**src/rtl/cpu_run_ctrl_pkg.sv**
```systemverilog
// ============================================================================
//  Module      : cpu_run_ctrl_pkg
//  Description : Shared codes for the CPU run controller: command opcodes,
//                halt-cause codes and the run-control FSM state type.
//  Revision    : 1.0 - initial release
// ============================================================================
`default_nettype none

package cpu_run_ctrl_pkg;

    // Command opcodes carried on cmd_op (6 and 7 are ignored)
    localparam logic [2:0] OP_HALT    = 3'd0;
    localparam logic [2:0] OP_RUN     = 3'd1;
    localparam logic [2:0] OP_STEP    = 3'd2;
    localparam logic [2:0] OP_SET_BP0 = 3'd3;
    localparam logic [2:0] OP_SET_BP1 = 3'd4;
    localparam logic [2:0] OP_CLR_BP  = 3'd5;

    // Reason the controller last entered HALT
    localparam logic [2:0] CAUSE_RESET = 3'd0;
    localparam logic [2:0] CAUSE_CMD   = 3'd1;
    localparam logic [2:0] CAUSE_BP    = 3'd2;
    localparam logic [2:0] CAUSE_STEP  = 3'd3;
    localparam logic [2:0] CAUSE_WDOG  = 3'd4;

    // Run-control FSM states
    typedef enum logic [1:0] {
        ST_HALT = 2'd0,
        ST_RUN  = 2'd1,
        ST_STEP = 2'd2
    } state_t;

endpackage

`default_nettype wire

```
**src/rtl/cpu_run_ctrl_bp_cmp.sv**
```systemverilog
// ============================================================================
//  Module      : cpu_bp_cmp
//  Description : One breakpoint register with enable and a word-granular
//                address compare (pc[1:0] is don't-care).
//  Revision    : 1.0 - initial release
// ============================================================================
`default_nettype none

module cpu_bp_cmp
    import cpu_run_ctrl_pkg::*;
#(
    parameter int PC_W = 32
) (
    input  logic            clk,
    input  logic            rst_n,
    input  logic            set_en,
    input  logic            clr_en,
    input  logic [PC_W-1:0] set_addr,
    input  logic [PC_W-1:0] pc,
    output logic            match
);

    logic [PC_W-3:0] addr_q;
    logic [PC_W-3:0] addr_d;
    logic            en_q;
    logic            en_d;
    logic            unused_lsb;

    // Byte-offset bits never take part in the compare
    assign unused_lsb = ^{set_addr[1:0], pc[1:0]};

    // Load on SET, drop the enable on CLR, otherwise hold
    always_comb begin
        addr_d = addr_q;
        en_d   = en_q;
        if (set_en) begin
            addr_d = set_addr[PC_W-1:2];
            en_d   = 1'b1;
        end else if (clr_en) begin
            en_d   = 1'b0;
        end
    end

    // Breakpoint register, cleared asynchronously by reset
    always_ff @(posedge clk or negedge rst_n) begin
        if (!rst_n) begin
            addr_q <= '0;
            en_q   <= 1'b0;
        end else begin
            addr_q <= addr_d;
            en_q   <= en_d;
        end
    end

    assign match = en_q && (pc[PC_W-1:2] == addr_q);

endmodule

`default_nettype wire

```
**src/rtl/cpu_run_ctrl.sv**
```systemverilog
// ============================================================================
//  Module      : cpu_run_ctrl
//  Description : Debug run controller for a CPU: HALT/RUN/STEP FSM, two
//                word-address breakpoints with skip-once on resume, and a
//                saturating retired-instruction counter.
//                Optional watchdog enabled by macro CPU_RUN_CTRL_WDOG_EN.
//  Revision    : 1.0 - initial release
// ============================================================================
`default_nettype none

module cpu_run_ctrl
    import cpu_run_ctrl_pkg::*;
#(
    parameter int PC_W       = 32,
    parameter int CNT_W      = 32,
    parameter int AUTO_RUN   = 1,
    parameter int WDOG_LIMIT = 1024
) (
    input  logic             clk,
    input  logic             rst_n,
    input  logic             cmd_valid,
    input  logic [2:0]       cmd_op,
    input  logic [PC_W-1:0]  cmd_data,
    output logic             cmd_ready,
    input  logic [PC_W-1:0]  pc,
    output logic             cpu_en,
    output logic             halted,
    output logic [2:0]       halt_cause,
    output logic [CNT_W-1:0] instr_cnt
);

    state_t           state_q, state_d;
    logic [2:0]       cause_q, cause_d;
    logic             skip_q, skip_d;   // first RUN cycle after HALT ignores breakpoints
    logic             auto_q, auto_d;   // pending auto-start after reset
    logic [CNT_W-1:0] cnt_q, cnt_d;

    logic             cmd_halt, cmd_run, cmd_step, cmd_clr;
    logic [1:0]       bp_set;
    logic [1:0]       bp_match;
    logic             bp_hit;
    logic             wd_hit;

    assign cmd_halt  = cmd_valid && (cmd_op == OP_HALT);
    assign cmd_run   = cmd_valid && (cmd_op == OP_RUN);
    assign cmd_step  = cmd_valid && (cmd_op == OP_STEP);
    assign cmd_clr   = cmd_valid && (cmd_op == OP_CLR_BP);
    assign bp_set[0] = cmd_valid && (cmd_op == OP_SET_BP0);
    assign bp_set[1] = cmd_valid && (cmd_op == OP_SET_BP1);

    generate
        for (genvar gi = 0; gi < 2; gi++) begin : g_bp
            cpu_bp_cmp #(
                .PC_W (PC_W)
            ) u_bp (
                .clk      (clk),
                .rst_n    (rst_n),
                .set_en   (bp_set[gi]),
                .clr_en   (cmd_clr),
                .set_addr (cmd_data),
                .pc       (pc),
                .match    (bp_match[gi])
            );
        end
    endgenerate

    assign bp_hit = (|bp_match) && !skip_q;

    // Retire enable: only in RUN (unless halted by command or breakpoint) or STEP
    always_comb begin
        cpu_en = 1'b0;
        case (state_q)
            ST_RUN:  cpu_en = !(cmd_halt || bp_hit);
            ST_STEP: cpu_en = 1'b1;
            default: cpu_en = 1'b0;
        endcase
    end

`ifdef CPU_RUN_CTRL_WDOG_EN
    localparam int WD_W = $clog2(WDOG_LIMIT + 1);

    logic [WD_W-1:0] wd_q, wd_d;

    assign wd_hit = (state_q == ST_RUN) && cpu_en &&
                    ((32'(wd_q) + 32'd1) >= 32'(WDOG_LIMIT));

    // Watchdog count: cleared on entry to RUN, bumped per retired RUN instruction
    always_comb begin
        wd_d = wd_q;
        if ((state_q != ST_RUN) && (state_d == ST_RUN)) begin
            wd_d = '0;
        end else if ((state_q == ST_RUN) && cpu_en) begin
            wd_d = wd_q + 1'b1;
        end
    end

    // Watchdog count register
    always_ff @(posedge clk or negedge rst_n) begin
        if (!rst_n) begin
            wd_q <= '0;
        end else begin
            wd_q <= wd_d;
        end
    end
`else
    logic unused_wdog;

    assign wd_hit      = 1'b0;
    assign unused_wdog = (WDOG_LIMIT != 0);
`endif

    // Next state and halt cause; halt priority is command > breakpoint > watchdog
    always_comb begin
        state_d = state_q;
        cause_d = cause_q;
        skip_d  = skip_q;
        auto_d  = 1'b0;
        case (state_q)
            ST_HALT: begin
                if (auto_q || cmd_run) begin
                    state_d = ST_RUN;
                    skip_d  = 1'b1;
                end else if (cmd_step) begin
                    state_d = ST_STEP;
                end
            end
            ST_STEP: begin
                state_d = ST_HALT;
                cause_d = CAUSE_STEP;
            end
            ST_RUN: begin
                skip_d = 1'b0;
                if (cmd_halt) begin
                    state_d = ST_HALT;
                    cause_d = CAUSE_CMD;
                end else if (bp_hit) begin
                    state_d = ST_HALT;
                    cause_d = CAUSE_BP;
                end else if (wd_hit) begin
                    state_d = ST_HALT;
                    cause_d = CAUSE_WDOG;
                end
            end
            default: state_d = ST_HALT;
        endcase
    end

    // Saturating retired-instruction count
    always_comb begin
        cnt_d = cnt_q;
        if (cpu_en && (cnt_q != '1)) begin
            cnt_d = cnt_q + 1'b1;
        end
    end

    // Control registers, all forced to their halted values by reset
    always_ff @(posedge clk or negedge rst_n) begin
        if (!rst_n) begin
            state_q <= ST_HALT;
            cause_q <= CAUSE_RESET;
            skip_q  <= 1'b0;
            auto_q  <= (AUTO_RUN != 0);
            cnt_q   <= '0;
        end else begin
            state_q <= state_d;
            cause_q <= cause_d;
            skip_q  <= skip_d;
            auto_q  <= auto_d;
            cnt_q   <= cnt_d;
        end
    end

    assign cmd_ready  = 1'b1;
    assign halted     = (state_q == ST_HALT);
    assign halt_cause = cause_q;
    assign instr_cnt  = cnt_q;

endmodule

`default_nettype wire

```
**config.mk**
```make
export PLATFORM = ihp-sg13g2
export DESIGN_NAME = cpu_run_ctrl
export DESIGN_NICKNAME = d
export VERILOG_FILES = /design/src/rtl/cpu_run_ctrl_pkg.sv /design/src/rtl/cpu_run_ctrl_bp_cmp.sv /design/src/rtl/cpu_run_ctrl.sv
export SDC_FILE = /design/constraint.sdc
export NUM_CORES = 1
export LEC_CHECK = 0
export ABC_AREA = 1
export BUFFER_PORTS_ARGS = -buffer_cell sg13g2_buf_1
export CORE_MARGIN = 22
export CORE_UTILIZATION = 57
export DETAILED_ROUTE_END_ITERATION = 12
export PLACE_DENSITY_LB_ADDON = 0.25
export SKIP_LAST_GASP = 1
export SLEW_MARGIN = 0
export SYNTH_ARGS = -nofsm -noshare
export SYNTH_HDL_FRONTEND = slang
export SYNTH_HIERARCHICAL = 1
export SYNTH_SLANG_ARGS = --single-unit
```
**constraint.sdc**
```tcl
create_clock -name clk -period 3.3 [get_ports clk]
set_clock_uncertainty 0.15 [all_clocks]
set_input_delay 0.66 -clock clk [delete_from_list [all_inputs] [get_ports clk]]
set_output_delay 0.66 -clock clk [all_outputs]
set_load 0.03 [all_outputs]
```
After elaboration in Yosys (flattened, before gate mapping)

Index checks and enable logic that the tools add are counted.

Register bits: 101
Latch bits: 0
RAM bits: 0
ROM bits: 0
Memories kept: 0

$add $sub $neg: 1
Multiply operators: 0
Div/mod/pow operators: 0
Magnitude comparators: 0
Equal/unequal tests: 13
Shift operators: 0
Muxes and demuxes: 14
Bitwise logic cells: 0
Reduce and logical (&&, ||, !) cells: 24

Operators with widths:

| operator                | number |
|---|---|
| $eq A30 B30 Y1          | 2 |
| $add A32 B1 Y32 const B | 1 |
| $ne A32 B32 Y1 const B  | 1 |
| $logic_and A1 B1 Y1     | 10 |
| $mux W2                 | 4 |
| $reduce_bool A2 Y1      | 4 |
| $eq A3 B2 Y1 const B    | 2 |
| $eq A3 B3 Y1 const B    | 2 |
| $mux W3                 | 2 |
| $pmux W3 S2             | 1 |
| $reduce_and A2 Y1       | 3 |
| $mux W1                 | 4 |
| $pmux W1 S2             | 2 |
| $pmux W2 S2             | 1 |
| $eq A3 B1 Y1 const B    | 1 |
| $logic_not A3 Y1        | 1 |
| $ne A3 B1 Y1 const B    | 1 |
| $ne A3 B3 Y1 const B    | 1 |
| $eq A2 B1 Y1 const B    | 1 |
| $eq A2 B2 Y1 const B    | 1 |
| $logic_not A1 Y1        | 2 |
| $logic_not A2 Y1        | 1 |
| $logic_or A1 B1 Y1      | 2 |
| $ne A2 B1 Y1 const B    | 1 |
| $reduce_or A2 Y1        | 1 |

Logic depth before layout (Yosys ltp)

Gate-level depths: netlist of the first run.

Depth in word-level cells: 8
Gate-level depth with buffers: 17
Depth with buffers taken out: 16

Hierarchy

The synthesis of the first run kept the hierarchy.

By module, submodules not included:

| module       | instances | cells an instance | area each (um^2) | sequential area each (um^2) |
|---|---|---|---|---|
| cpu_bp_cmp   | 2         | 227               | 3255.0           | 1518.7 |
| cpu_run_ctrl | 1         | 271               | 4062.4           | 1861.6 |

Least setup slack after synthesis of the first run

OpenSTA, ideal clock, no wires.

Kind: register -> register
From: reg cnt_q[0], in the netlist instr_cnt[0]
To: reg cnt_q[0], in the netlist instr_cnt[0]
Setup time: 0.118 ns
Arrival time: 2.480 ns
Required time: 3.032 ns
Setup slack: 0.552 ns
Cell stages (with the launch flop): 17
Path buffers: 2
Period minus slack after synthesis: 2.748 ns
Cell sequence: dfrbpq_1 > nand2_2 > nor3_2 > nand4_1 > nor3_2 > nand4_1 > nor3_2 > nand4_1 > nor3_2 > nand4_1 > nor3_2 > nand4_1 > buf_4 > nand2_2 > buf_8 > nand2_2 > nand2_1

Cells in the longest elaborated chain, start to end: 2
Elaborated cells on any way between the ends: 3
Classes of those cells: add/sub: 1; eq/ne: 1; reduce/logical: 1

RTL lines:

| element                                                 | RTL line            | source |
|---|---|---|
| start, declared                                         | cpu_run_ctrl.sv:36  | `logic [CNT_W-1:0] cnt_q, cnt_d;` |
| start signal, assigned                                  | cpu_run_ctrl.sv:169 | `cnt_q <= cnt_d;` |
| branches (longest 2 deep; another with $add A32 B1 Y32) | n/a                 |  |

Parallel ways; which one is timed is not known.
A chain may end at the register's enable or synchronous reset.

Worst setup path after layout of the first run

From: reg cnt_q[0], in the netlist instr_cnt[0]
To: reg cnt_q[21], in the netlist instr_cnt[21]

The elaborated chain is that of the path after synthesis.

==> results of run 1 <==
==> flip-flops by register name, summed over array words and instances, names as in the netlist <==
name and count:
state_q 2, skip_q 1, g_bp.u_bp/addr_q 60, g_bp.u_bp/en_q 2
halt_cause 2, auto_q 1, instr_cnt 32
==> power breakdown <==
| group | internal, mW | total [mW] | switching [mW] |
|---|---|---|---|
| registers | 1.91 | 2.01 | 0.102 |
| clock network | 0.377 | 0.689 | 0.311 |
| logic | 0.240 | 0.643 | 0.402 |
==> worst register-to-register path, delay by kind of cell, from the launching register on <==
kind	cells	stage delay (ns)
flip-flops	1	0.24
buffers and inverters	1	0.22
AND/OR/NAND/NOR	14	2.28
==> worst max-delay path by stage <==
stage | startpoint | endpoint
after floorplan | instr_cnt[0] | instr_cnt[0]
after global placement | instr_cnt[0] | instr_cnt[24]
after CTS | instr_cnt[0] | instr_cnt[21]
after detailed placement | instr_cnt[0] | instr_cnt[21]
after global routing | instr_cnt[0] | instr_cnt[21]
final | instr_cnt[0] | instr_cnt[21]
==> through the flow <==
stage	cells	util	hold slack [ns]	area [sq um]
2_1_floorplan	726	-	0.1235	10580
3_3_place_gp	850	0.6335	0.1318	11390
3_5_place_dp	850	0.6335	0.1380	11390
4_1_cts	879	0.6590	0.1479	11840
5_1_grt	879	0.6590	0.1542	11840
6_report	879	0.6590	0.1446	11840
==> final cells by class <==
type / instances / area, sq um / share of cell area
clock buffer: 17 / 391.9 / 0.03309
inverter: 99 / 665.9 / 0.05623
tie: 3 / 21.77 / 0.001839
timing repair buffer: 147 / 1076 / 0.09085
multi-input combinational: 501 / 4723 / 0.3988
clock inverter: 12 / 65.32 / 0.005516
sequential: 100 / 4899 / 0.4137
==> synthesized netlist by cell type (all sizes together) <==
library cell and instances:
nor4 2, nor3 12, nor2 51, a21oi 4, and3 2, nand2 244, nand3 34, nor2b 12
tielo 1, o21ai 59, buf 23, a21o 3, nand2b 16, xor2 15, dfrbpq 100, tiehi 1
inv 99, nand3b 1, mux2 16, xnor2 21, nand4 9
==> metal layers <==
metal   track usage  up-vias  wire, um
Metal1            -     2612         -
Metal2       0.2099     2047     10500
Metal3       0.1211       70      7951
Metal4     0.004108        0       606
Metal5            0        -         0
==> kinds of logic (layout without fill, tap and decap cells) <==
| family | count (synthesis) | after routing | share of synthesized area |
|---|---|---|---|
| other cells | 2 | 3 | 0.001373 |
| simple gates | 383 | 383 | 0.3122 |
| compound gates | 66 | 66 | 0.05766 |
| mux | 16 | 16 | 0.02746 |
| buf+inv | 122 | 275 | 0.08855 |
| xor+xnor | 36 | 36 | 0.04943 |
| flops | 100 | 100 | 0.4634 |
==> impl_table.tex, run 1 <==
\begin{tabular}{lr}
\hline
Metric & Value \\
\hline
\multicolumn{2}{l}{\textbf{Routing}} \\
\quad Number of nets still failing antenna checks after routing & 0 \\
\quad Post-route DRC violation count & 0 \\
\quad Ratio of routed vias to standard cells & 5.380 \\
\quad Avg WL per Cell & 21.68 um \\
\quad Drt initial violations & 235 \\
\quad Total detailed-routing wirelength & 19.06 mm \\
\quad Total vias in the final route & 4729 \\
\quad First-pass DRT Iterations & 4 \\
\multicolumn{2}{l}{\textbf{Yosys}} \\
\quad Netlist area before placement & 10570 sq um \\
\quad Instance count of the mapped netlist & 725 \\
\quad Sequential fraction of the synthesis area & 0.4634 \\
\quad Synth unique cells & 29 \\
\quad Average cell area after synthesis & 14.58 sq um \\
\quad Number of register bits inferred by synthesis & 100 \\
\quad Yosys warnings & 5 \\
\quad Share of Yosys cell area claimed by the top area cell type & 0.4634 \\
\quad Leading cell types by total area after synthesis & dfrbpq\_1 (46\%), nand2\_1 (12\%), nand2\_2 (7.1\%) \\
\quad Synth area leader & dfrbpq\_1 \\
\multicolumn{2}{l}{\textbf{Global routing}} \\
\quad Initial antenna violation count & 0 \\
\quad First-pass GRT wire length & 31.24 mm \\
\quad Via count of the first global-routing pass & 4981 \\
\quad Sum of overflow across all layers after global routing & 0 \\
\quad Overall fraction of global-route tracks in use & 0.08106 \\
\quad Largest net degree at the start of global routing & 17 \\
\multicolumn{2}{l}{\textbf{STA}} \\
\quad Slew Limit Headroom & 0.7574 \\
\quad Number of hold violations in the final report & 0 \\
\quad Pin slew with the least headroom to its limit & 0.6082 ns \\
\quad Post-Route Setup TNS & 0 ns \\
\quad Final Critical Period & 3.015 ns \\
\quad Max Clock Freq & 0.3317 GHz \\
\quad Final setup violation count & 0 \\
\quad Post-route clock period utilization & 0.9136 \\
\quad Total count of max-transition violations in the final report & 0 \\
\quad Setup repair after global routing missed its margin & no \\
\quad Final Worst Setup Slack & 0.2850 ns \\
\quad Max-fanout violation count & 1 \\
\multicolumn{2}{l}{\textbf{Floorplanning}} \\
\quad Well tap count & 0 \\
\quad Starting utilization of the core area & 0.5883 \\
\quad Die ar. & 32470 sq um \\
\quad Core Rows & 35 \\
\quad Die width & 180.2 um \\
\quad Core box area & 17970 sq um \\
\quad Number of top-level design ports & 108 \\
\quad Die Height & 180.2 um \\
\multicolumn{2}{l}{\textbf{Power and ir drop}} \\
\quad Pwr dens & 282.1 nW/um\^{}2 \\
\quad Post-route total power & 3.341 mW \\
\quad Max VDD drop & 14.50 mV \\
\quad Leakage power total & 447.6 nW \\
\multicolumn{2}{l}{\textbf{Clock tree}} \\
\quad Number of levels in the clock H-tree & 4 \\
\quad Clock insertion delay at the later pin of the skew report & 0.34 ns \\
\quad CTS-repair resized insts & 0 \\
\quad Setup Buffers After CTS & 0 \\
\quad Number of clock sinks & 100 \\
\quad Clock tree from TritonCTS & done \\
\quad Root buffer cell & buf\_4 \\
\quad Count of hold buffers inserted by post-cts repair & 0 \\
\quad Largest buffer count on any clock path & 2 \\
\quad TritonCTS Buffers & 17 \\
\quad CTS clk-pin slew, worst paths & 0.04 ns \\
\multicolumn{2}{l}{\textbf{Worst setup path}} \\
\quad Required time of the worst setup path & 3.37 ns \\
\quad Endpoint arrival time on the critical path & 3.09 ns \\
\quad Worst reg-to-reg setup slack & 0.29 ns \\
\quad Gate family responsible for the most delay along the worst path & simple AND/OR/NAND/NOR gates \\
\quad Cells along the critical path & nand2\_2, nor3\_2, nand4\_1, nor3\_2, nand4\_1, nor3\_2, nand4\_1, nor3\_2, nand4\_1, nor3\_2, nand4\_1, nand2\_2, buf\_1, nand2\_2, nand2\_1 \\
\quad Worst path buffer plus inverter count & 1 \\
\quad Crit end category & flip-flop \\
\quad Slowest CP cell & nand4\_1 \\
\quad Reg2reg end & instr\_cnt[21] \\
\quad Maximum single-stage delay on the critical path & 0.26 ns \\
\quad Critical R2R Launch & instr\_cnt[0] \\
\quad Biggest fanout along the worst timing path & 7 \\
\quad Startpoint type of the worst setup path & flip-flop \\
\quad Crit Path Class & flip-flop to flip-flop \\
\quad Number of cells on the critical path & 15 \\
\quad Depth of the most critical reg-to-reg path & 15 \\
\multicolumn{2}{l}{\textbf{Finish}} \\
\quad Post-layout net count & 939 \\
\quad Synthesis-to-finish area growth & 12.01\% \\
\quad Fraction of layout cells with a size suffix above 1 & 0.1889 \\
\quad ANT cells & 0 \\
\quad Most common cell after layout, fill and taps aside & nand2\_1 \\
\quad Number of fill cells & 898 \\
\quad Most frequent cells in the layout & nand2\_1 (175), buf\_1 (142), dfrbpq\_1 (100) \\
\multicolumn{2}{l}{\textbf{Worst hold path}} \\
\quad Worst Hold End & g\_bp[0].u\_bp/addr\_q[7] \\
\quad Worst min-delay path class & flip-flop to flip-flop \\
\quad Hold path startpoint & g\_bp[0].u\_bp/addr\_q[7] \\
\quad Hold Path Depth & 2 \\
\multicolumn{2}{l}{\textbf{Run}} \\
\quad Max-capacitance violation count & 0 \\
\multicolumn{2}{l}{\textbf{Placement}} \\
\quad Port Buf Inserts & 101 \\
\quad Routability cong. & 0.5255 \\
\quad Sum of net half-perimeters after detailed placement & 15.62 mm \\
\quad Pre-CTS worst setup slack & 0.3227 ns \\
\multicolumn{2}{l}{\textbf{Outcome}} \\
\quad Status & complete, but fails checks \\
\quad Failing checks & max-fanout violations \\
\hline
\end{tabular}
Power figures use the tool's default switching activity.
==> run 2, diff against run 1 <==
--- a/config.mk
+++ b/config.mk
@@ -7,6 +7,7 @@
 export LEC_CHECK = 0
 export ABC_AREA = 1
 export BUFFER_PORTS_ARGS = -buffer_cell sg13g2_buf_1
+export CORE_ASPECT_RATIO = 1.25
 export CORE_MARGIN = 22
 export CORE_UTILIZATION = 57
 export DETAILED_ROUTE_END_ITERATION = 12
@@ -17,3 +18,4 @@
 export SYNTH_HDL_FRONTEND = slang
 export SYNTH_HIERARCHICAL = 1
 export SYNTH_SLANG_ARGS = --single-unit
+export TNS_END_PERCENT = 50
==> run 2 against run 1 <==
Compared with the run above: worst hold slack got worse by 0.00097 ns; sequential power barely moved; critical path type unchanged; sequential cell count did not move; count of clock-buffer cells in the layout did not move; the run still ends with max-fanout violations unresolved; setup slack got worse by 0.064 ns; global-route usage rose by 0.28 points; largest cell class unchanged; via count rose by 3.1%; sequential share of layout area fell by 1.4 points.
==> impl_table.tex, run 2 (synthesized netlist as in run 1, its figures left out) <==
\begin{tabular}{lr}
\hline
Metric & Value \\
\hline
\multicolumn{2}{l}{\textbf{Outcome}} \\
\quad Status & complete, but fails checks (unchanged) \\
\quad Failing checks & max-fanout violations (unchanged) \\
\multicolumn{2}{l}{\textbf{STA}} \\
\quad Pin slew with the least headroom to its limit & 0.5367 ns (was 0.6082 ns) \\
\quad Final Critical Period & 3.078 ns (was 3.015 ns) \\
\quad Post-route clock period utilization & 0.9329 (was 0.9136) \\
\quad Max Clock Freq & 0.3248 GHz (was 0.3317 GHz) \\
\quad Max-fanout violation count & 1 (unchanged) \\
\quad Setup repair after global routing missed its margin & no (unchanged) \\
\quad Final setup violation count & 0 (unchanged) \\
\quad Final Worst Setup Slack & 0.2215 ns (was 0.2850 ns) \\
\quad Number of hold violations in the final report & 0 (unchanged) \\
\quad Post-Route Setup TNS & 0 ns (unchanged) \\
\quad Slew Limit Headroom & 0.7860 (was 0.7574) \\
\quad Total count of max-transition violations in the final report & 0 (unchanged) \\
\multicolumn{2}{l}{\textbf{Clock tree}} \\
\quad Number of levels in the clock H-tree & 4 (unchanged) \\
\quad Largest buffer count on any clock path & 2 (unchanged) \\
\quad Root buffer cell & buf\_8 (was buf\_4) \\
\quad Clock tree from TritonCTS & done (unchanged) \\
\quad Number of clock sinks & 100 (unchanged) \\
\quad CTS clk-pin slew, worst paths & 0.03 ns (was 0.04 ns) \\
\quad TritonCTS Buffers & 17 (unchanged) \\
\quad Clock insertion delay at the later pin of the skew report & 0.30 ns (was 0.34 ns) \\
\quad Count of hold buffers inserted by post-cts repair & 0 (unchanged) \\
\multicolumn{2}{l}{\textbf{Routing}} \\
\quad Avg WL per Cell & 22.20 um (was 21.68 um) \\
\quad Total detailed-routing wirelength & 19.69 mm (was 19.06 mm) \\
\quad First-pass DRT Iterations & 4 (unchanged) \\
\quad Wire length on Metal4 & 591 um (was 606 um) \\
\quad Routed length on Metal2 & 11.25 mm (was 10.50 mm) \\
\quad Ratio of routed vias to standard cells & 5.497 (was 5.380) \\
\quad Number of nets still failing antenna checks after routing & 0 (unchanged) \\
\quad Drt initial violations & 229 (was 235) \\
\quad Post-route DRC violation count & 0 (unchanged) \\
\quad Total vias in the final route & 4876 (was 4729) \\
\quad Metal3 wirelength from detailed routing & 7.847 mm (was 7.951 mm) \\
\multicolumn{2}{l}{\textbf{Worst setup path}} \\
\quad Endpoint arrival time on the critical path & 3.11 ns (was 3.09 ns) \\
\quad Biggest fanout along the worst timing path & 8 (was 7) \\
\quad Startpoint type of the worst setup path & flip-flop (unchanged) \\
\quad Required time of the worst setup path & 3.33 ns (was 3.37 ns) \\
\quad Crit end category & flip-flop (unchanged) \\
\quad Crit Path Class & flip-flop to flip-flop (unchanged) \\
\multicolumn{2}{l}{\textbf{Floorplanning}} \\
\quad Core box area & 18360 sq um (was 17970 sq um) \\
\quad Die Height & 196.3 um (was 180.2 um) \\
\quad Number of top-level design ports & 108 (unchanged) \\
\quad Well tap count & 0 (unchanged) \\
\quad Die width & 165.8 um (was 180.2 um) \\
\quad Starting utilization of the core area & 0.5758 (was 0.5883) \\
\quad Die ar. & 32540 sq um (was 32470 sq um) \\
\quad Core Rows & 40 (was 35) \\
\multicolumn{2}{l}{\textbf{Placement}} \\
\quad Port Buf Inserts & 101 (unchanged) \\
\quad Placed cell areas & 11410 sq um (was 11390 sq um) \\
\quad Sum of net half-perimeters after detailed placement & 16.00 mm (was 15.62 mm) \\
\quad Pre-CTS worst setup slack & 0.05139 ns (was 0.3227 ns) \\
\quad Routability cong. & 0.5514 (was 0.5255) \\
\multicolumn{2}{l}{\textbf{Finish}} \\
\quad Synthesis-to-finish area growth & 16.03\% (was 12.01\%) \\
\quad Number of fill cells & 922 (was 898) \\
\quad Max reg flops & 60 (unchanged) \\
\quad Largest Register & g\_bp.u\_bp/addr\_q (unchanged) \\
\quad ANT cells & 0 (unchanged) \\
\quad Final non-filler cell area & 12270 sq um (was 11840 sq um) \\
\quad Fraction of layout cells with a size suffix above 1 & 0.1894 (was 0.1889) \\
\quad Final core area utilization & 0.6681 (was 0.6590) \\
\quad Post-layout net count & 947 (was 939) \\
\quad Most common cell after layout, fill and taps aside & nand2\_1 (unchanged) \\
\quad Most frequent cells in the layout & nand2\_1 (175), buf\_1 (148), dfrbpq\_1 (100) (was nand2\_1 (175), buf\_1 (142), dfrbpq\_1 (100)) \\
\multicolumn{2}{l}{\textbf{Power and ir drop}} \\
\quad Pwr dens & 306.2 nW/um\^{}2 (was 282.1 nW/um\^{}2) \\
\quad Part of the total power dissipated in sequential elements & 0.536 (was 0.601) \\
\quad Fraction of power consumed by combinational cells & 0.172 (was 0.192) \\
\quad Reported net switching power & 865.9 uW (was 816.0 uW) \\
\quad Switching share of total power & 0.2306 (was 0.2442) \\
\quad Post-route total power & 3.756 mW (was 3.341 mW) \\
\quad Share of power burned in the clock network & 0.292 (was 0.206) \\
\quad Leakage power total & 451.4 nW (was 447.6 nW) \\
\quad Max VDD drop & 6.094 mV (was 14.50 mV) \\
\quad P\_int & 2.889 mW (was 2.525 mW) \\
\multicolumn{2}{l}{\textbf{Global routing}} \\
\quad First-pass GRT wire length & 31.69 mm (was 31.24 mm) \\
\quad Overall fraction of global-route tracks in use & 0.08387 (was 0.08106) \\
\quad Largest net degree at the start of global routing & 17 (unchanged) \\
\quad Initial antenna violation count & 0 (unchanged) \\
\quad Sum of overflow across all layers after global routing & 0 (unchanged) \\
\quad Via count of the first global-routing pass & 5037 (was 4981) \\
\multicolumn{2}{l}{\textbf{Run}} \\
\quad Max-capacitance violation count & 0 (unchanged) \\
\multicolumn{2}{l}{\textbf{Worst hold path}} \\
\quad Worst min-delay path class & flip-flop to flip-flop (unchanged) \\
\hline
\end{tabular}
==> run 2: what timing repair did <==
action	CTS	global route
endpoints found under the setup margin	1	29
pin swaps	1	2
endpoints found under the hold margin	0	0
cloned	0	0
gates resized for setup	0	1
setup buffers	2	2
==> run 2: final cells by class <==
type / instances / area, sq um / area share
sequential: 100 / 4899 / 0.3993
timing repair buffer: 155 / 1143 / 0.09318
tie: 3 / 21.77 / 0.001775
clock inverter: 12 / 65.32 / 0.005325
clock buffer: 17 / 749.3 / 0.06109
multi-input combinational: 501 / 4723 / 0.3850
inverter: 99 / 665.9 / 0.05428
==> run 2: through the flow <==
stage                     instances  hold WS [ns]
after CTS                       885        0.1445
after global placement          854        0.1325
after global routing            887        0.1565
after floorplan                 726        0.1235
after detailed placement        854        0.1359
final                           887        0.1437
==> run 2: worst paths after layout <==
check                                   startpoint                 endpoint  slack, ns  depth (start not counted)
max                                   instr_cnt[0]             instr_cnt[6]       0.22                         18
min                        g_bp[0].u_bp/addr_q[28]  g_bp[0].u_bp/addr_q[28]       0.14                          2
max reg2reg                           instr_cnt[0]             instr_cnt[6]       0.22                         18
min in group asynchronous                    rst_n  g_bp[1].u_bp/addr_q[24]       0.52                          1
max in group asynchronous                    rst_n  g_bp[1].u_bp/addr_q[12]       1.71                          4
min reg2reg                g_bp[0].u_bp/addr_q[28]  g_bp[0].u_bp/addr_q[28]       0.14                          2
==> run 2: metal layers <==
metal	up-vias	share of wire	GRT usage
Metal5	-	0.00020	0
Metal4	2	0.030	0.003194
Metal3	94	0.40	0.1170
Metal2	2139	0.57	0.2298
Metal1	2641	-	-
==> run 2: power by group through the flow <==
| stage | clock (mW) | sequential [mW] | combinational (mW) |
|---|---|---|---|
| after global routing | 1.17 | 2.03 | 0.723 |
| final | 1.10 | 2.01 | 0.646 |
| after detailed placement | 0 | 2.03 | 0.644 |
| after floorplan | 0 | 2.05 | 0.446 |
| after CTS | 1.12 | 2.01 | 0.649 |
| after global placement | 0 | 2.02 | 0.625 |
==> run 2: worst max-delay path, stage by stage (launching register included) <==
cell	delay [ns]
dfrbpq_1	0.24
nand2_2	0.10
nor3_2	0.18
nand4_1	0.15
buf_2	0.12
nor3_2	0.14
nand4_1	0.16
buf_4	0.12
nor3_2	0.16
nand4_1	0.15
buf_2	0.11
nor3_2	0.09
nand4_1	0.20
nor3_2	0.18
nand4_1	0.21
buf_1	0.20
buf_1	0.18
nand3_1	0.07
nand2_1	0.06
==> run 3, diff against run 2 <==
--- a/config.mk
+++ b/config.mk
@@ -5,11 +5,11 @@
 export SDC_FILE = /design/constraint.sdc
 export NUM_CORES = 1
 export LEC_CHECK = 0
-export ABC_AREA = 1
 export BUFFER_PORTS_ARGS = -buffer_cell sg13g2_buf_1
 export CORE_ASPECT_RATIO = 1.25
 export CORE_MARGIN = 22
-export CORE_UTILIZATION = 57
+export CORE_UTILIZATION = 55
+export CTS_CLUSTER_DIAMETER = 100
 export DETAILED_ROUTE_END_ITERATION = 12
 export PLACE_DENSITY_LB_ADDON = 0.25
 export SKIP_LAST_GASP = 1
==> run 3 against run 2 <==
Compared with the run above: highest routed layer is now Metal4; first-iteration DRC count is 0.87% higher; largest power group unchanged; the flow still finishes with violations (max-fanout violations); count of clock-buffer cells in the layout unchanged; clock power is essentially flat; core utilization is 0.42 points lower; global-route usage is 0.48 points lower.
==> impl_table.tex, run 3 <==
\begin{tabular}{lr}
\hline
Metric & Value \\
\hline
\multicolumn{2}{l}{\textbf{Global routing}} \\
\quad Largest net degree at the start of global routing & 17 (unchanged) \\
\quad Overall fraction of global-route tracks in use & 0.07906 (was 0.08387) \\
\quad Sum of overflow across all layers after global routing & 0 (unchanged) \\
\quad Initial antenna violation count & 0 (unchanged) \\
\quad Via count of the first global-routing pass & 3720 (was 5037) \\
\quad First-pass GRT wire length & 25.52 mm (was 31.69 mm) \\
\multicolumn{2}{l}{\textbf{Worst setup path}} \\
\quad Biggest fanout along the worst timing path & 2 (was 8) \\
\quad Worst path buffer plus inverter count & 3 (was 5) \\
\quad Cells along the critical path & buf\_1, xor2\_1, nor4\_2, nand4\_1, nor4\_2, or2\_1, a221oi\_1, nor2\_1, inv\_1, buf\_1 (was nand2\_2, nor3\_2, nand4\_1, buf\_2, nor3\_2, nand4\_1, buf\_4, nor3\_2, nand4\_1, buf\_2, nor3\_2, nand4\_1, nor3\_2, nand4\_1, buf\_1, buf\_1, nand3\_1, nand2\_1) \\
\quad Required time of the worst setup path & 2.49 ns (was 3.33 ns) \\
\quad Startpoint type of the worst setup path & input port (was flip-flop) \\
\quad Gate family responsible for the most delay along the worst path & simple AND/OR/NAND/NOR gates (unchanged) \\
\quad Crit Path Class & input port to output port (was flip-flop to flip-flop) \\
\quad Maximum single-stage delay on the critical path & 0.27 ns (was 0.24 ns) \\
\quad Slowest CP cell & nand4\_1 (was dfrbpq\_1) \\
\quad Crit end category & output port (was flip-flop) \\
\quad Endpoint arrival time on the critical path & 2.12 ns (was 3.11 ns) \\
\multicolumn{2}{l}{\textbf{Placement}} \\
\quad Placed cell areas & 9749 sq um (was 11410 sq um) \\
\quad Routability cong. & 0.5272 (was 0.5514) \\
\quad Total instance count after detailed placement & 530 (was 854) \\
\quad Pre-CTS worst setup slack & 0.3649 ns (was 0.05139 ns) \\
\quad Port Buf Inserts & 101 (unchanged) \\
\quad Sum of net half-perimeters after detailed placement & 13.28 mm (was 16.00 mm) \\
\multicolumn{2}{l}{\textbf{Clock tree}} \\
\quad CTS clk-pin slew, worst paths & 0.03 ns (about the same) \\
\quad CTS-repair resized insts & 0 (unchanged) \\
\quad Largest buffer count on any clock path & 2 (unchanged) \\
\quad TritonCTS Buffers & 17 (unchanged) \\
\quad Setup Buffers After CTS & 0 (was 2) \\
\quad Number of levels in the clock H-tree & 4 (unchanged) \\
\quad Root buffer cell & buf\_8 (unchanged) \\
\quad Count of hold buffers inserted by post-cts repair & 0 (unchanged) \\
\quad Number of clock sinks & 100 (unchanged) \\
\quad Clock insertion delay at the later pin of the skew report & 0.29 ns (was 0.30 ns) \\
\quad Clock tree from TritonCTS & done (unchanged) \\
\multicolumn{2}{l}{\textbf{Worst hold path}} \\
\quad Worst min-delay path class & flip-flop to flip-flop (unchanged) \\
\multicolumn{2}{l}{\textbf{Finish}} \\
\quad Most frequent cells in the layout & buf\_1 (129), dfrbpq\_1 (100), mux2\_1 (60) (was nand2\_1 (175), buf\_1 (148), dfrbpq\_1 (100)) \\
\quad Fraction of layout cells with a size suffix above 1 & 0.05009 (was 0.1894) \\
\quad Filler-free cell count of the finished design & 559 (was 887) \\
\quad Most common cell after layout, fill and taps aside & buf\_1 (was nand2\_1) \\
\quad ANT cells & 0 (unchanged) \\
\quad Post-layout net count & 619 (was 947) \\
\quad Largest Register & g\_bp.u\_bp/addr\_q (unchanged) \\
\quad Final non-filler cell area & 10560 sq um (was 12270 sq um) \\
\quad Final core area utilization & 0.6639 (was 0.6681) \\
\quad Max reg flops & 60 (unchanged) \\
\quad Synthesis-to-finish area growth & 18.33\% (was 16.03\%) \\
\multicolumn{2}{l}{\textbf{STA}} \\
\quad Final Critical Period & 2.932 ns (was 3.078 ns) \\
\quad Worst Hold Slack & 0.1371 ns (was 0.1437 ns) \\
\quad Max-fanout violation count & 1 (unchanged) \\
\quad Pin slew with the least headroom to its limit & 0.4710 ns (was 0.5367 ns) \\
\quad Total count of max-transition violations in the final report & 0 (unchanged) \\
\quad Final setup violation count & 0 (unchanged) \\
\quad Max Clock Freq & 0.3411 GHz (was 0.3248 GHz) \\
\quad Number of hold violations in the final report & 0 (unchanged) \\
\quad Slew Limit Headroom & 0.8122 (was 0.7860) \\
\quad Post-route clock period utilization & 0.8884 (was 0.9329) \\
\quad Post-Route Setup TNS & 0 ns (unchanged) \\
\quad Setup repair after global routing missed its margin & no (unchanged) \\
\quad Final Worst Setup Slack & 0.3684 ns (was 0.2215 ns) \\
\multicolumn{2}{l}{\textbf{Floorplanning}} \\
\quad Die Height & 186.4 um (was 196.3 um) \\
\quad Die ar. & 29450 sq um (was 32540 sq um) \\
\quad Core box area & 15910 sq um (was 18360 sq um) \\
\quad Core Rows & 37 (was 40) \\
\quad Die width & 158.0 um (was 165.8 um) \\
\quad Starting utilization of the core area & 0.5611 (was 0.5758) \\
\quad Well tap count & 0 (unchanged) \\
\quad Number of top-level design ports & 108 (unchanged) \\
\multicolumn{2}{l}{\textbf{Routing}} \\
\quad Avg WL per Cell & 29.44 um (was 22.20 um) \\
\quad Ratio of routed vias to standard cells & 6.238 (was 5.497) \\
\quad Total detailed-routing wirelength & 16.46 mm (was 19.69 mm) \\
\quad Post-route DRC violation count & 0 (unchanged) \\
\quad First-pass DRT Iterations & 4 (unchanged) \\
\quad Total vias in the final route & 3487 (was 4876) \\
\quad Drt initial violations & 231 (was 229) \\
\quad Number of nets still failing antenna checks after routing & 0 (unchanged) \\
\multicolumn{2}{l}{\textbf{Yosys}} \\
\quad Leading cell types by total area after synthesis & dfrbpq\_1 (55\%), mux2\_1 (12\%), xor2\_1 (8.0\%) (was dfrbpq\_1 (46\%), nand2\_1 (12\%), nand2\_2 (7.1\%)) \\
\quad Synth area leader & dfrbpq\_1 (unchanged) \\
\quad Most instantiated flip-flop cell in the synthesis netlist & dfrbpq\_1 (unchanged) \\
\quad Most numerous cell types in the synthesized netlist & dfrbpq\_1 (100), mux2\_1 (60), xor2\_1 (49) (was nand2\_1 (175), dfrbpq\_1 (100), nand2\_2 (69)) \\
\quad Synth unique cells & 30 (was 29) \\
\quad Number of register bits inferred by synthesis & 100 (unchanged) \\
\quad Sequential fraction of the synthesis area & 0.5488 (was 0.4634) \\
\quad Instance count of the mapped netlist & 415 (was 725) \\
\quad Share of Yosys cell area claimed by the top area cell type & 0.5488 (was 0.4634) \\
\quad Most frequent cell after synthesis & dfrbpq\_1 (was nand2\_1) \\
\quad Yosys warnings & 5 (unchanged) \\
\quad Average cell area after synthesis & 21.51 sq um (was 14.58 sq um) \\
\quad Netlist area before placement & 8927 sq um (was 10570 sq um) \\
\multicolumn{2}{l}{\textbf{Power and ir drop}} \\
\quad Leakage power total & 407.3 nW (was 451.4 nW) \\
\quad Pwr dens & 345.7 nW/um\^{}2 (was 306.2 nW/um\^{}2) \\
\quad Max VDD drop & 3.529 mV (was 6.094 mV) \\
\quad Post-route total power & 3.652 mW (was 3.756 mW) \\
\multicolumn{2}{l}{\textbf{Run}} \\
\quad Max-capacitance violation count & 0 (unchanged) \\
\multicolumn{2}{l}{\textbf{Outcome}} \\
\quad Failing checks & max-fanout violations (unchanged) \\
\quad Status & complete, but fails checks (unchanged) \\
\hline
\end{tabular}
## run 3: changes by cell type in the layout (fill, tap and decap cells not counted), moves of 34 or more
cell and change:
o21ai_1 -55, xor2_1 +34, mux2_1 +44, nand2_2 -69, nand2_1 -163, inv_2 -52
## run 3: report_power, final
part	internal [mW]	switching [mW]
logic	0.239	0.269
clock network	0.736	0.353
registers	1.93	0.124
## run 3: worst register-to-register path: cells and delay by family (launching register included)
family,cells,stage delay [ns]
and+or+nand+nor,6,1.03
DFF,1,0.18
buffers and inverters,2,0.36
AOI/OAI and AO/OA,1,0.11
xor gates and xnor gates,2,0.22
## run 3: worst paths after layout
kind                       slack (ns)                   start                       to  cells after the start
max reg2reg                      1.12  g_bp[1].u_bp/addr_q[5]             instr_cnt[9]                     11
max in group asynchronous        1.76                   rst_n   g_bp[1].u_bp/addr_q[4]                      4
min in group asynchronous        0.70                   rst_n  g_bp[1].u_bp/addr_q[16]                      2
min                              0.14            instr_cnt[3]             instr_cnt[3]                      1
max                              0.37                   pc[7]                   cpu_en                     10
min reg2reg                      0.14            instr_cnt[3]             instr_cnt[3]                      1
## run 3: routing by layer
metal,wire (um),GRT usage
Metal2,9161,0.2126
Metal3,6895,0.1151
Metal4,401,0
Metal5,0,0
## run 3: area by class of cell
cell class	instances	area, sq um
flip-flops and latches	100	4899
fillers	722	5347
repair buffers	129	936.2
tie cells	3	21.77
inverters	15	81.65
clock buffers	17	749.3
multi-input cells	283	3810
clock inverters	12	65.32
## run 3: kinds of logic after synthesis
family | after synthesis | synth area share
other | 2 | 0.001626
DFF | 100 | 0.5488
xor gates and xnor gates | 89 | 0.1447
and+or+nand+nor | 121 | 0.1451
buffers and inverters | 30 | 0.02276
AOI/OAI and AO/OA | 13 | 0.01503
muxes | 60 | 0.1220
